**src/rtl/muldiv_unit.sv**
```systemverilog
// Iterative multiply/divide unit with HI/LO registers for the EXE stage.
// One op in flight: DATA_W shift-add or restoring-divide steps, then one
// sign-fix cycle that commits the result to HI/LO.
module muldiv_unit #(
    parameter int unsigned DATA_W = 32
) (
    input  logic              clk,
    input  logic              rst,
    input  logic              start,
    input  logic [1:0]        op,
    input  logic [DATA_W-1:0] opa,
    input  logic [DATA_W-1:0] opb,
    input  logic              flush,
    input  logic              hi_we,
    input  logic              lo_we,
    input  logic [DATA_W-1:0] hilo_wdata,
    output logic              busy,
    output logic              done,
    output logic              div_by_zero,
    output logic [DATA_W-1:0] hi,
    output logic [DATA_W-1:0] lo
);

    localparam int unsigned CntW = $clog2(DATA_W + 1);

    typedef enum logic [1:0] {StIdle, StMul, StDiv, StFix} state_e;

    state_e              state_q, state_d;
    logic [CntW-1:0]     cnt_q, cnt_d;
    // MUL: {partial product, remaining multiplier bits}
    logic [2*DATA_W-1:0] acc_q, acc_d;
    // Multiplicand magnitude for MUL, divisor magnitude for DIV
    logic [DATA_W-1:0]   oper_q, oper_d;
    // DIV: partial remainder and dividend/quotient shift register
    logic [DATA_W-1:0]   rem_q, rem_d;
    logic [DATA_W-1:0]   quo_q, quo_d;
    logic                neg_q, neg_d;     // negate product/quotient
    logic                rsgn_q, rsgn_d;   // remainder takes dividend sign
    logic                is_div_q, is_div_d;
    logic                bz_q, bz_d;       // divisor was zero
    logic                done_q, done_d;
    logic                dbz_q, dbz_d;
    logic [DATA_W-1:0]   hi_q, hi_d;
    logic [DATA_W-1:0]   lo_q, lo_d;

    logic                is_signed;
    logic [DATA_W-1:0]   a_mag, b_mag;
    logic [DATA_W:0]     mul_sum;
    logic [DATA_W:0]     div_shift, div_trial;
    logic [2*DATA_W-1:0] prod_fix;
    logic [DATA_W-1:0]   quo_fix, rem_fix;

    // Operand magnitudes and per-step datapath arithmetic
    assign is_signed = ~op[0];
    assign a_mag     = (is_signed && opa[DATA_W-1]) ? -opa : opa;
    assign b_mag     = (is_signed && opb[DATA_W-1]) ? -opb : opb;
    assign mul_sum   = {1'b0, acc_q[2*DATA_W-1:DATA_W]} + (acc_q[0] ? {1'b0, oper_q} : '0);
    assign div_shift = {rem_q, quo_q[DATA_W-1]};
    assign div_trial = div_shift - {1'b0, oper_q};
    assign prod_fix  = neg_q ? -acc_q : acc_q;
    // Divide-by-zero leaves the dividend in rem_q, so the sign fix restores raw opa
    assign quo_fix   = bz_q ? '1 : (neg_q ? -quo_q : quo_q);
    assign rem_fix   = rsgn_q ? -rem_q : rem_q;

    assign busy        = (state_q != StIdle);
    assign done        = done_q;
    assign div_by_zero = dbz_q;
    assign hi          = hi_q;
    assign lo          = lo_q;

    // Next-state, iteration and HI/LO write logic
    always_comb begin
        state_d  = state_q;
        cnt_d    = cnt_q;
        acc_d    = acc_q;
        oper_d   = oper_q;
        rem_d    = rem_q;
        quo_d    = quo_q;
        neg_d    = neg_q;
        rsgn_d   = rsgn_q;
        is_div_d = is_div_q;
        bz_d     = bz_q;
        done_d   = 1'b0;
        dbz_d    = dbz_q;
        hi_d     = hi_q;
        lo_d     = lo_q;

        if (hi_we) hi_d = hilo_wdata;
        if (lo_we) lo_d = hilo_wdata;

        unique case (state_q)
            StIdle: begin
                if (start && !flush) begin
                    neg_d    = is_signed & (opa[DATA_W-1] ^ opb[DATA_W-1]);
                    rsgn_d   = is_signed & opa[DATA_W-1];
                    is_div_d = op[1];
                    bz_d     = op[1] & (opb == '0);
                    dbz_d    = 1'b0;
                    cnt_d    = CntW'(DATA_W);
                    if (op[1]) begin
                        state_d = StDiv;
                        oper_d  = b_mag;
                        rem_d   = '0;
                        quo_d   = a_mag;
                        acc_d   = '0;
                    end else begin
                        state_d = StMul;
                        oper_d  = a_mag;
                        acc_d   = {{DATA_W{1'b0}}, b_mag};
                    end
                end
            end
            StMul: begin
                if (flush) begin
                    state_d = StIdle;
                end else begin
                    acc_d = {mul_sum, acc_q[DATA_W-1:1]};
                    cnt_d = cnt_q - 1'b1;
                    if (cnt_q == CntW'(1)) state_d = StFix;
                end
            end
            StDiv: begin
                if (flush) begin
                    state_d = StIdle;
                end else begin
                    // Restoring step: keep the trial difference only if it did not go negative
                    if (div_trial[DATA_W]) begin
                        rem_d = div_shift[DATA_W-1:0];
                        quo_d = {quo_q[DATA_W-2:0], 1'b0};
                    end else begin
                        rem_d = div_trial[DATA_W-1:0];
                        quo_d = {quo_q[DATA_W-2:0], 1'b1};
                    end
                    cnt_d = cnt_q - 1'b1;
                    if (cnt_q == CntW'(1)) state_d = StFix;
                end
            end
            StFix: begin
                // Result is committed here regardless of flush; it overrides MTHI/MTLO
                if (is_div_q) begin
                    hi_d  = rem_fix;
                    lo_d  = quo_fix;
                    dbz_d = bz_q;
                end else begin
                    hi_d = prod_fix[2*DATA_W-1:DATA_W];
                    lo_d = prod_fix[DATA_W-1:0];
                end
                done_d  = 1'b1;
                state_d = StIdle;
            end
            default: state_d = StIdle;
        endcase
    end

    // State and datapath registers
    always_ff @(posedge clk or posedge rst) begin
        if (rst) begin
            state_q  <= StIdle;
            cnt_q    <= '0;
            acc_q    <= '0;
            oper_q   <= '0;
            rem_q    <= '0;
            quo_q    <= '0;
            neg_q    <= 1'b0;
            rsgn_q   <= 1'b0;
            is_div_q <= 1'b0;
            bz_q     <= 1'b0;
            done_q   <= 1'b0;
            dbz_q    <= 1'b0;
            hi_q     <= '0;
            lo_q     <= '0;
        end else begin
            state_q  <= state_d;
            cnt_q    <= cnt_d;
            acc_q    <= acc_d;
            oper_q   <= oper_d;
            rem_q    <= rem_d;
            quo_q    <= quo_d;
            neg_q    <= neg_d;
            rsgn_q   <= rsgn_d;
            is_div_q <= is_div_d;
            bz_q     <= bz_d;
            done_q   <= done_d;
            dbz_q    <= dbz_d;
            hi_q     <= hi_d;
            lo_q     <= lo_d;
        end
    end

endmodule

```
**config.mk**
```make
export PLATFORM = ihp-sg13g2
export DESIGN_NAME = muldiv_unit
export DESIGN_NICKNAME = d
export VERILOG_FILES = /design/src/rtl/muldiv_unit.sv
export SDC_FILE = /design/constraint.sdc
export NUM_CORES = 1
export LEC_CHECK = 0
export ABC_AREA = 1
export BUFFER_PORTS_ARGS = -buffer_cell sg13g2_buf_2
export CAP_MARGIN = 30
export CORE_MARGIN = 18
export CORE_UTILIZATION = 61
export CTS_CLUSTER_DIAMETER = 200
export CTS_CLUSTER_SIZE = 4
export DETAILED_ROUTE_END_ITERATION = 8
export HOLD_SLACK_MARGIN = 0.06
export PLACE_DENSITY = 0.81
export SYNTH_ARGS = -nofsm -noshare
export SYNTH_HDL_FRONTEND = slang
export SYNTH_SLANG_ARGS = --single-unit
```
**constraint.sdc**
```tcl
create_clock -name clk -period 6.6 [get_ports clk]
set_input_delay 1.32 -clock clk [delete_from_list [all_inputs] [get_ports clk]]
set_output_delay 1.32 -clock clk [all_outputs]
set_load 0.01 [all_outputs]
```
# Yosys cells after proc, flatten, opt, wreduce, memory -nomap -nowiden

Cells that the tools add are included.

Register bits after elaboration: 238
Bits of input ports: 104
Word-level logic and storage cells: 98

Add/sub/neg operators: 8
Equality and inequality tests: 11
Muxes and demuxes: 40
Bitwise operators: 5
Reduce and logical (&&, ||, !) cells: 20

Operators by type and width:

| cell                                              | count |
|---|---|
| 2-to-1 mux 32 bit                                 | 21 |
| 2-to-1 mux 64 bit                                 | 3 |
| negator 32 bit                                    | 4 |
| case mux 32 bit (2 select lines)                  | 2 |
| case mux 64 bit (2 select lines)                  | 1 |
| negator 64 bit                                    | 1 |
| adder 32 x 32 -> 33 bit                           | 1 |
| subtractor 33 x 32 -> 33 bit                      | 1 |
| zero test 32 bit                                  | 1 |
| nonzero test 2 bit                                | 7 |
| 2-to-1 mux 6 bit                                  | 2 |
| != test 2 bit (second input constant)             | 6 |
| case mux 6 bit (2 select lines)                   | 1 |
| AND reduction 3 bit                               | 3 |
| 2-to-1 mux 2 bit                                  | 4 |
| == test 6 x 1 -> 1 bit (second input constant)    | 1 |
| case mux 2 bit (3 select lines)                   | 1 |
| subtractor 6 x 1 -> 6 bit (second input constant) | 1 |
| == test 2 bit (second input constant)             | 2 |
| 2-to-1 mux 1 bit                                  | 4 |
| AND reduction 2 bit                               | 2 |
| AND reduction 4 bit                               | 1 |
| bitwise AND 1 bit                                 | 3 |
| logical AND 1 bit                                 | 3 |
| other kinds (8)                                   | 8 |

# Depth between registers and ports, before layout

Gate-level depths: netlist of run 1.

Depth in word-level cells: 6
Depth in mapped cells: 43
Gate-level depth less buffers: 41

# Worst setup path before layout of run 1

OpenSTA, ideal clock, no wires.

Path kind: input to register
Start point: input opa[0]
End point: register quo_q[30]
Arrival time: 4075 ps
Setup slack: 2401 ps
Cell stages on the path: 30
Buffers on the path: 1
Cell sequence: inv_1 > nand3_1 > or2_1 > nor2_1 > inv_1 > nor2_1 > nand2_1 > or2_1 > or2_1 > buf_1 > nor3_1 > nor2b_1 > nand2b_1 > nor3_1 > nor2b_1 > nor2b_1 > nand3b_1 > nor3_1 > nor2b_1 > nor2b_1 > nand2b_1 > nor2_1 > nand2b_1 > nor2_1 > nand3b_1 > nand2_1 > xor2_1 > a21oi_1 > o21ai_1 > o21ai_1

Longest elaborated chain between the ends: 5

Ends and longest elaborated chain:

| element                          | line | RTL |
|---|---|---|
| from (decl)                      | 11   | `input logic [DATA_W-1:0] opa,` |
| negator 32 bit                   | 55   | `assign a_mag = (is_signed && opa[DATA_W-1]) ? -opa : opa;` |
| 2-to-1 mux 32 bit                | 55   |  |
| 2-to-1 mux 32 bit                | 100  | `if (op[1]) begin` |
| 2-to-1 mux 32 bit                | 93   | `if (start && !flush) begin` |
| case mux 32 bit (2 select lines) | 91   | `unique case (state_q)` |
| to (signal assigned)             | 178  | `quo_q <= quo_d;` |
| to (decl)                        | 36   | `logic [DATA_W-1:0] quo_q, quo_d;` |

Every way passes these cells. The select of a mux whose other input is x is not followed.
A chain may end at the register's enable or synchronous reset.

# Worst setup path after layout of run 1

Start point: register acc_q[0]
End point: register hi_q[30], in the netlist hi[30]

Longest elaborated chain between the ends: 4

Ends and longest elaborated chain:

| element                | line | RTL |
|---|---|---|
| from (decl)            | 31   | `logic [2*DATA_W-1:0] acc_q, acc_d;` |
| from (signal assigned) | 160  | `acc_q <= '0;` |
| from (signal assigned) | 175  | `acc_q <= acc_d;` |
| negator 64 bit         | 60   | `assign prod_fix = neg_q ? -acc_q : acc_q;` |
| 2-to-1 mux 64 bit      | 60   |  |
| 2-to-1 mux 32 bit      | 140  | `if (is_div_q) begin` |
| 2-to-1 mux 32 bit      | 91   |  |
| to (signal assigned)   | 185  | `hi_q <= hi_d;` |
| to (decl)              | 43   | `logic [DATA_W-1:0] hi_q, hi_d;` |

Every way passes these cells.

==> results by group, run 1 <==
Status
  • Status: finished with violations
  • Violated checks: max-fanout violations

Worst setup path
  • R2R depth: 39
  • Crit start category: register
  • Max FO, Critical Path: 7
  • Worst setup path start: acc_q[0]
  • CP arrival: 5.00 ns
  • CP max-delay cell: dfrbpq_1
  • Worst reg2reg startpoint: acc_q[0]
  • Worst path max stage delay: between 0.2 and 0.25 ns
  • Reg-to-reg slack, setup: 1.87 ns
  • Most frequent CP cell: nor2_2
  • Reg-to-reg endpoint: hi[30]
  • Data required, critical path: slightly below 7 ns
  • CP endpoint kind: register
  • Setup CP Type: reg -> reg

CTS
  • CTS tree: done
  • CTS hold repair buffers: 0
  • Clk Latency, worst-skew pair: 0.39 ns
  • CTS Root Cell: buf_8
  • Post-CTS Resized: 0
  • Sink Count: 238
  • Clock Pin Slew Worst Setup and Hold Paths: 0.02 ns
  • Deepest clock path buffer count: 3
  • Post-CTS Repair Setup Buffers: 0
  • H-tree depth: 4
  • TritonCTS Buffers: 77

GRT
  • Vias in the first global route: 18800
  • Initial antenna violation count: 0
  • Pin count of the biggest net entering global routing: 17
  • Grt ovf: 0
  • First-pass GRT wire length: 135000 um
  • Global router's overall resource usage: ~16%

Synthesis
  • Yosys reg bits: 238
  • Cells after Synth: 2676
  • YS warnings: 1
  • Syn Nets: 2780
  • Main synth FF type: dfrbpq_1
  • Synthesized cell area: 32400 sq um
  • Sequential share of the synthesized area: around 36%
  • Mapped Avg Cell Area: 12.1 sq um
  • Synth unique cells: 34

Finish
  • Final instance area: around 37000 sq um
  • Share of cells above drive strength 1: 10.3%
  • Number of filler instances in the final layout: between 2000 and 2500
  • Net count reported at finish: 3027
  • Finished Layout Cells: 2926
  • Area Overhead vs Synth: 15.7%
  • Antenna diodes: 0
  • Most frequent cells in the layout: nand2_1, o21ai_1, inv_1, a21oi_1, dfrbpq_1
  • Most common cell after layout, fill and taps aside: nand2_1

Flow run
  • Max_cap viols: 0

Timing
  • RSZ-0062 raised after global routing: no
  • Pins over their fanout limit: 1
  • FMAX: about 0.21 GHz
  • Slew HR: 76.9%
  • Setup ws final: 1.87 ns
  • Min cycle time layout: 4.73 ns
  • Max-slew violations: 0
  • Final hold violations: 0
  • Clk_skew: approximately 0.011 ns
  • TNS Setup: 0 ns
  • Final setup fails: 0
  • Worst-margin pin slew: 0.578 ns
  • Tcrit/Tclk final: a little under three quarters

Die
  • Die ar.: around 71000 sq um
  • Initial Utilization: between 60 and 70%
  • # rows: 60
  • Die W: about 270 um
  • Io pins: 171
  • Core area: 52100 sq um
  • Die height: 266 um
  • # Taps: 0

Place
  • Post-detailed-placement cell area: 33800 sq um
  • Routability cong.: about 0.56
  • Pre-CTS setup slack: approximately 1.8 ns
  • Inst Count DP: around 2800
  • IO buf count: 170
  • Post-DP HPWL: 71600 um

Detailed routing
  • WL per Instance: 30.8 um
  • Total number of vias: 20400
  • Final WL: 90100 um
  • Vias per Instance: 6.99
  • ANT nets after route: 0
  • DRT Pass-1 Iters: 5
  • 1st-iter DRT viols: 1982
  • DRC errors left: 0

Worst hold path
  • HP Start: hi[8]
  • Worst Hold Endpoint: hi[8]
  • Cells on Worst Hold Path: 2
  • Hold Crit Class: reg -> reg

Pwr
  • Total power: 8.85 mW
  • Cell Pwr Density: 236 nW/um^2
  • Leak: 1180 nW
  • Max VDD drop: between 8000 and 9000 uV
per-layer routing:
| metal | share of wire, % | routed length, um | global-route usage, % |
|---|---|---|---|
| Metal2 | 45 | 40500 | 39.5 |
| Metal3 | 43 | 38800 | 24.9 |
| Metal4 | 12 | 10400 | 2.01 |
| Metal5 | 0.42 | 374 | 0 |
flip-flops by register name (all words and copies together), names as in the netlist:
signal and count:
rem_q 32, cnt_q 6, done 1, oper_q 32, neg_q 1, quo_q 32
hi 32, is_div_q 1, div_by_zero 1, lo 32, state_q 2, acc_q 64
bz_q 1, rsgn_q 1
through the flow:
stage / hold WS, ns / util (%)
floorplan: 0.268 / -
global placement: 0.278 / 64.8
detailed placement: 0.287 / 64.8
CTS: 0.293 / 71.8
global route: 0.304 / 71.8
finish: 0.292 / 71.8
worst max-delay path, delay by kind of cell, from the launching register on:
| kind | cells | cell delay (ns) |
|---|---|---|
| AOI/OAI and AO/OA | 3 | 0.54 |
| buffers and inverters | 5 | 0.24 |
| DFF | 1 | 0.24 |
| and+or+nand+nor | 31 | 3.60 |
cell type report:
class	count	area [sq um]	area share, %
Multi-Input combinational cell	1924	17400	46.5
Sequential cell	238	11700	31.1
Clock buffer	81	3650	9.75
Timing Repair Buffer	375	3030	8.09
Inverter	307	1700	4.53
Clock inverter	1	7.26	0.0194
logic make-up after synthesis:
group	Yosys count	share of synthesized area, %
XOR/XNOR	101	4.53
AND/OR/NAND/NOR	1101	28.3
buffers and inverters	514	10.2
flip-flops	238	36.0
AO/OA/AOI/OAI	722	21.0
cells in the mapped netlist (2+ instances only):
library cell	n	area share, %
a21o_1	15	0.59
a21oi_1	275	7.7
a221oi_1	2	0.090
a22oi_1	96	3.2
and2_1	3	0.084
and3_1	4	0.16
buf_1	194	4.3
buf_2	6	0.17
buf_4	4	0.18
buf_8	2	0.15
dfrbpq_1	238	36
inv_1	300	5.0
inv_2	5	0.11
nand2_1	415	9.3
nand2_2	13	0.44
nand2b_1	41	1.1
nand3_1	213	6.0
nand3b_1	58	2.3
nand4_1	5	0.17
nor2_1	227	5.1
nor2_2	25	0.84
nor2b_1	40	1.1
nor3_1	41	1.1
nor3_2	2	0.10
nor4_1	3	0.10
o21ai_1	333	9.3
or2_1	9	0.25
or3_1	2	0.078
xnor2_1	81	3.6
xor2_1	20	0.90
worst max-delay path by stage:
stage / end / slack [ns] / cells after the start
2_1_floorplan: acc_q[0] / 1.05 / 1
3_3_place_gp: quo_q[31] / 1.88 / 30
3_5_place_dp: quo_q[31] / 1.78 / 30
4_1_cts: hi[30] / 2.03 / 39
5_1_grt: hi[30] / 1.52 / 39
6_report: hi[30] / 1.87 / 39
where the power goes:
group	internal [mW]	total (mW)	switching [mW]
sequential	2.75	3.14	0.391
clock	1.76	2.42	0.651
combinational	1.12	3.29	2.17
(Power assumes the default switching activity.)
==> run 2: changes to the inputs <==
==> constraint.sdc (replaced) <==
create_clock -name clk -period 4.7 [get_ports clk]
set_input_delay 0.94 -clock clk [delete_from_list [all_inputs] [get_ports clk]]
set_output_delay 0.94 -clock clk [all_outputs]
set_load 0.01 [all_outputs]
==> results by group, run 2 (same netlist as run 1, synthesis figures left out) <==
Worst setup path
  • CP max-delay cell: dfrbpq_1
  • Max FO, Critical Path: 7 (unchanged)
  • Reg-to-reg slack, setup: 0.30 ns (-1.58 ns)
  • Crit start category: register
  • Most frequent CP cell: nor2_2
  • Setup CP Type: reg -> reg
  • Worst path max stage delay: 0.23 ns (about the same)
  • Data required, critical path: 4.97 ns (-1.90 ns)
  • CP endpoint kind: register
  • CP arrival: 4.68 ns (-0.32 ns)

Timing
  • Max-slew violations: 0 (unchanged)
  • Tcrit/Tclk final: 93.7% (+22 points)
  • Slew HR: 74.9% (-2.1 points)
  • Setup ws final: 0.295 ns (-1.58 ns)
  • Worst-margin pin slew: 0.630 ns (+0.0515 ns)
  • Final hold violations: 0 (unchanged)
  • Pins over their fanout limit: 1 (unchanged)
  • WHS: 0.293 ns (+0.000766 ns)
  • Min cycle time layout: 4.40 ns (-0.321 ns)
  • RSZ-0062 raised after global routing: no
  • Clk_skew: 0.00974 ns (-0.000900 ns)
  • FMAX: 0.227 GHz (+7.3%)
  • Final setup fails: 0 (unchanged)
  • TNS Setup: 0 ns (unchanged)

Detailed routing
  • Vias per Instance: 6.92 (-1.0%)
  • ANT nets after route: 0 (unchanged)
  • Total number of vias: 20300 (-0.74%)
  • 1st-iter DRT viols: 1805 (-8.9%)
  • DRT Pass-1 Iters: 5 (unchanged)
  • WL per Instance: 30.7 um (-0.39%)
  • Final WL: 90000 um (-0.12%)
  • DRC errors left: 0 (unchanged)

Die
  • Io pins: 171 (unchanged)
  • Core area: 52100 sq um (unchanged)
  • Die W: 266 um (unchanged)
  • # rows: 60 (unchanged)
  • Die ar.: 71000 sq um (unchanged)
  • # Taps: 0 (unchanged)
  • Initial Utilization: 62.1% (unchanged)
  • Die height: 266 um (unchanged)

CTS
  • TritonCTS Buffers: 77 (unchanged)
  • CTS tree: done
  • Post-CTS Resized: 0 (unchanged)
  • Sink Count: 238 (unchanged)
  • H-tree depth: 4 (unchanged)
  • CTS Root Cell: buf_8
  • Deepest clock path buffer count: 3 (unchanged)
  • Clk Latency, worst-skew pair: 0.39 ns (about the same)
  • Clock Pin Slew Worst Setup and Hold Paths: 0.02 ns (about the same)

Finish
  • Net count reported at finish: 3035 (+0.26%)
  • Antenna diodes: 0 (unchanged)
  • Largest Register: acc_q
  • Max FFs per register: 64 (unchanged)
  • Area Overhead vs Synth: 15.9%
  • Share of cells above drive strength 1: 10.3% (+0.074 points)
  • Most frequent cells in the layout: nand2_1, o21ai_1, inv_1, a21oi_1, dfrbpq_1
  • Most common cell after layout, fill and taps aside: nand2_1

Place
  • IO buf count: 170 (unchanged)
  • Post-DP HPWL: 71600 um (about the same)
  • Pre-CTS setup slack: 0.283 ns (-1.50 ns)
  • Routability cong.: 0.557 (-1.3%)

GRT
  • Pin count of the biggest net entering global routing: 17 (unchanged)
  • Grt ovf: 0 (unchanged)
  • Vias in the first global route: 18700 (-0.52%)
  • Initial antenna violation count: 0 (unchanged)
  • Global router's overall resource usage: 16.1% (-0.036 points)
  • First-pass GRT wire length: 135000 um (-0.23%)

Pwr
  • Max VDD drop: 11900 uV (+42%)
  • Cell Pwr Density: 331 nW/um^2 (+40%)
  • Leak: 1160 nW (-1.5%)

Status
  • Violated checks: max-fanout violations
  • Status: finished with violations

Worst hold path
  • Hold Crit Class: reg -> reg

Flow run
  • Max_cap viols: 0 (unchanged)
[run 2: cell count changes in the layout (fill, tap and decap cells not counted)]
cell,before,now
buf_2,170,171
buf_1,205,211
inv_2,6,7
buf_8,1,2
inv_1,300,299
[run 2: final cells by class]
class,count,area [sq um]
clock buffer,81,3650
clock inverter,1,7.26
fill,2492,14600
inverter,307,1700
multi-input combinational,1924,17400
sequential,238,11700
timing repair buffer,383,3110
[run 2: metrics by stage]
step / instance area [sq um] / total power, mW / cells / util [%]
final: 37500 / 12.4 / 2934 / 72.0
after global routing: 37500 / 13.0 / 2934 / 72.0
after CTS: 37500 / 12.3 / 2928 / 71.9
after floorplan: 32400 / 7.52 / 2676 / -
after global placement: 33800 / 8.65 / 2846 / 64.9
after detailed placement: 33800 / 8.82 / 2846 / 64.9
[run 2: final timing paths]
path	start	end	cells after the start
worst max-delay path	acc_q[0]	hi[30]	40
worst min-delay path	rem_q[25]	rem_q[25]	2
worst max register to register	acc_q[0]	hi[30]	40
worst min register to register	rem_q[25]	rem_q[25]	2
max in group asynchronous	rst	hi[22]	7
min in group asynchronous	rst	lo[23]	2
[run 2: per-layer routing]
metal | wire, um | part of all wire [%] | global-route usage, % | up-vias
Metal2 | 40700 | 45 | 39.5 | 9374
Metal3 | 38800 | 43 | 24.7 | 1351
Metal4 | 10100 | 11 | 1.84 | 27
Metal5 | 403 | 0.45 | 0.210 | -
Metal1 | - | - | - | 9542
[run 2: repair_timing]
action / CTS / global route
hold buffers: 0 / 0
endpoints found under the setup margin: 0 / 12
setup buffers: 0 / 6
[run 2: critical path: cells and delay by family, from the launching register on]
kind	cells	cell delay, ns
buffers and inverters	6	0.32
AO/OA/AOI/OAI	3	0.43
flip-flops	1	0.23
AND/OR/NAND/NOR	31	3.30
[run 2: where the power goes]
part | internal, mW | total, mW | switching (mW)
combinational | 1.57 | 4.61 | 3.04
clock | 2.48 | 3.39 | 0.910
sequential | 3.87 | 4.43 | 0.560
total | 7.92 | 12.4 | 4.51
==> run 3: changes to the inputs <==
--- a/config.mk
+++ b/config.mk
@@ -7,14 +7,14 @@
 export LEC_CHECK = 0
 export ABC_AREA = 1
 export BUFFER_PORTS_ARGS = -buffer_cell sg13g2_buf_2
-export CAP_MARGIN = 30
+export CAP_MARGIN = 20
 export CORE_MARGIN = 18
-export CORE_UTILIZATION = 61
+export CORE_UTILIZATION = 56
 export CTS_CLUSTER_DIAMETER = 200
 export CTS_CLUSTER_SIZE = 4
 export DETAILED_ROUTE_END_ITERATION = 8
 export HOLD_SLACK_MARGIN = 0.06
-export PLACE_DENSITY = 0.81
+export PLACE_DENSITY = 0.78
 export SYNTH_ARGS = -nofsm -noshare
 export SYNTH_HDL_FRONTEND = slang
 export SYNTH_SLANG_ARGS = --single-unit
==> constraint.sdc (replaced) <==
create_clock -name clk -period 3.8 [get_ports clk]
set_input_delay 0.76 -clock clk [delete_from_list [all_inputs] [get_ports clk]]
set_output_delay 0.76 -clock clk [all_outputs]
set_load 0.01 [all_outputs]
==> results by group, run 3 (same netlist as run 1, synthesis figures left out) <==
Status
  • Status: finished with violations
  • Violated checks: max-fanout violations, negative setup slack

Worst setup path
  • Largest delay contributor family on the critical path: simple AND/OR/NAND/NOR gates
  • R2R depth: 44 (+10%)
  • CP arrival: 4.15 ns (-0.53 ns)
  • Data required, critical path: 4.05 ns (-0.92 ns)
  • Max FO, Critical Path: 3 (-4)
  • Buffer and inverter count on the worst path: 19 (+13)
  • Worst path max stage delay: 0.18 ns (-0.05 ns)
  • CP endpoint kind: register
  • Worst path depth: 44 (+10%)
  • Worst setup path start: acc_q[1]
  • CP max-delay cell: dfrbpq_1
  • Worst reg2reg startpoint: acc_q[1]
  • CP endpoint: lo[25]
  • Crit start category: register
  • Reg-to-reg endpoint: lo[25]
  • Most frequent CP cell: buf_1
  • Reg-to-reg slack, setup: -0.1 ns (-0.39 ns)
  • Setup CP Type: reg -> reg

Die
  • Core area: 57200 sq um (+9.6%)
  • # rows: 63 (+5.0%)
  • Die ar.: 76400 sq um (+7.7%)
  • Io pins: 171 (unchanged)
  • Die height: 276 um (+3.8%)
  • Initial Utilization: 56.7% (-5.4 points)
  • Die W: 276 um (+3.8%)
  • # Taps: 0 (unchanged)

Timing
  • Pins over their fanout limit: 1 (unchanged)
  • Setup ws final: -0.0988 ns (-0.394 ns)
  • Worst-margin pin slew: 0.553 ns (-0.0769 ns)
  • Min cycle time layout: 3.90 ns (-0.506 ns)
  • RSZ-0062 raised after global routing: yes
  • FMAX: 0.256 GHz (+13%)
  • Final setup fails: 3 (+3)
  • Slew HR: 77.9% (+3.1 points)
  • Final hold violations: 0 (unchanged)
  • Max-slew violations: 0 (unchanged)
  • Clk_skew: 0.0113 ns (+0.00152 ns)
  • Tcrit/Tclk final: 103% (+8.9 points)

Finish
  • Share of cells above drive strength 1: 12.9% (+2.6 points)
  • Most frequent cells in the layout: nand2_1, buf_1, o21ai_1, inv_1, a21oi_1
  • Finished Core Util: 68.6% (-3.4 points)
  • Antenna diodes: 0 (unchanged)
  • Net count reported at finish: 3204 (+5.6%)
  • Area Overhead vs Synth: 21.0%
  • Largest Register: acc_q
  • Final instance area: 39200 sq um (+4.4%)
  • Most common cell after layout, fill and taps aside: nand2_1
  • Max FFs per register: 64 (unchanged)
  • Finished Layout Cells: 3103 (+5.8%)

Detailed routing
  • Final WL: 93800 um (+4.2%)
  • 1st-iter DRT viols: 1972 (+9.3%)
  • DRC errors left: 0 (unchanged)
  • ANT nets after route: 0 (unchanged)
  • Vias per Instance: 6.79 (-1.8%)
  • DRT Pass-1 Iters: 7 (+2)
  • Total number of vias: 21100 (+3.8%)
  • WL per Instance: 30.2 um (-1.5%)

CTS
  • CTS Root Cell: buf_8
  • H-tree depth: 4 (unchanged)
  • CTS hold repair buffers: 0 (unchanged)
  • Clock Pin Slew Worst Setup and Hold Paths: 0.02 ns (about the same)
  • Sink Count: 238 (unchanged)
  • CTS tree: done
  • TritonCTS Buffers: 77 (unchanged)
  • Deepest clock path buffer count: 3 (unchanged)
  • Clk Latency, worst-skew pair: 0.40 ns (about the same)

Place
  • Routability cong.: 0.556 (-0.18%)
  • Post-detailed-placement cell area: 34600 sq um (+2.4%)
  • Inst Count DP: 2948 (+3.6%)
  • Post-DP HPWL: 72400 um (+1.1%)
  • IO buf count: 170 (unchanged)

GRT
  • First-pass GRT wire length: 136000 um (+0.84%)
  • Grt ovf: 0 (unchanged)
  • Pin count of the biggest net entering global routing: 17 (unchanged)
  • Initial antenna violation count: 0 (unchanged)
  • Global router's overall resource usage: 15.2% (-0.90 points)
  • Vias in the first global route: 19200 (+2.5%)

Pwr
  • Total power: 15.7 mW (+27%)
  • Leak: 1410 nW (+21%)
  • Max VDD drop: 9850 uV (-17%)
  • Cell Pwr Density: 401 nW/um^2 (+21%)

Worst hold path
  • Hold Crit Class: reg -> reg

Flow run
  • Max_cap viols: 0 (unchanged)
## run 3: cell types whose count changed in the layout (fill, tap and decap cells not counted), moves of 6 or more
cell / change
a21oi_1: -11
a21oi_2: +11
buf_1: +151
buf_2: +10
inv_1: -8
inv_2: +7
nand2_1: -20
nand2_2: +20
nor2_1: -25
nor2_2: +25
nor3_1: -6
nor3_2: +6
## run 3: timing repair
item	4_1_cts	5_1_grt
gates resized for setup	3	92
pin swaps	1	39
setup endpoints to repair	3	83
setup buffers	5	78
## run 3: report_power, final
group | internal, mW | switching, mW | total [mW]
Sequential | 4.78 | 0.667 | 5.45
Combinational | 2.11 | 3.95 | 6.06
Clock | 3.07 | 1.15 | 4.22
Total | 9.96 | 5.77 | 15.7
## run 3: how the worst min path moves through the flow
stage	cells past startpoint	end	slack [ns]	startpoint
global route	2	hi[10]	0.31	hi[10]
CTS	2	hi[8]	0.30	hi[8]
floorplan	2	rem_q[25]	0.27	rem_q[25]
global placement	2	hi[8]	0.28	hi[8]
finish	2	hi[8]	0.30	hi[8]
detailed placement	2	lo[21]	0.29	lo[21]
## run 3: routing by layer
layer   wire, um  global-route usage [%]  part of all wire [%]
Metal2     42500                    37.0                    45
Metal3     40300                    23.8                    43
Metal4     10700                    1.65                    11
Metal5       294                       0                  0.31
## run 3: tightest hold or removal path, stage by stage, from the launching register on
cell and delay, ns:
dfrbpq_1 0.17, nand2_1 0.05, o21ai_1 0.04
## run 3: stage by stage
stage	setup TNS [ns]	hold slack, ns	setup slack [ns]
2_1_floorplan	0	0.268	0.161
3_3_place_gp	-1.57	0.278	-0.206
3_5_place_dp	-3.30	0.290	-0.328
4_1_cts	0	0.297	0.00920
5_1_grt	-4.50	0.306	-0.304
6_report	-0.122	0.296	-0.0988
## run 3: area by class of cell
type / instances / area [sq um]
inverters: 307 / 1720
fillers: 2760 / 18000
clock buffers: 81 / 3650
flip-flops and latches: 238 / 11700
repair buffers: 552 / 4450
multi-input cells: 1924 / 17700
clock inverters: 1 / 7.26
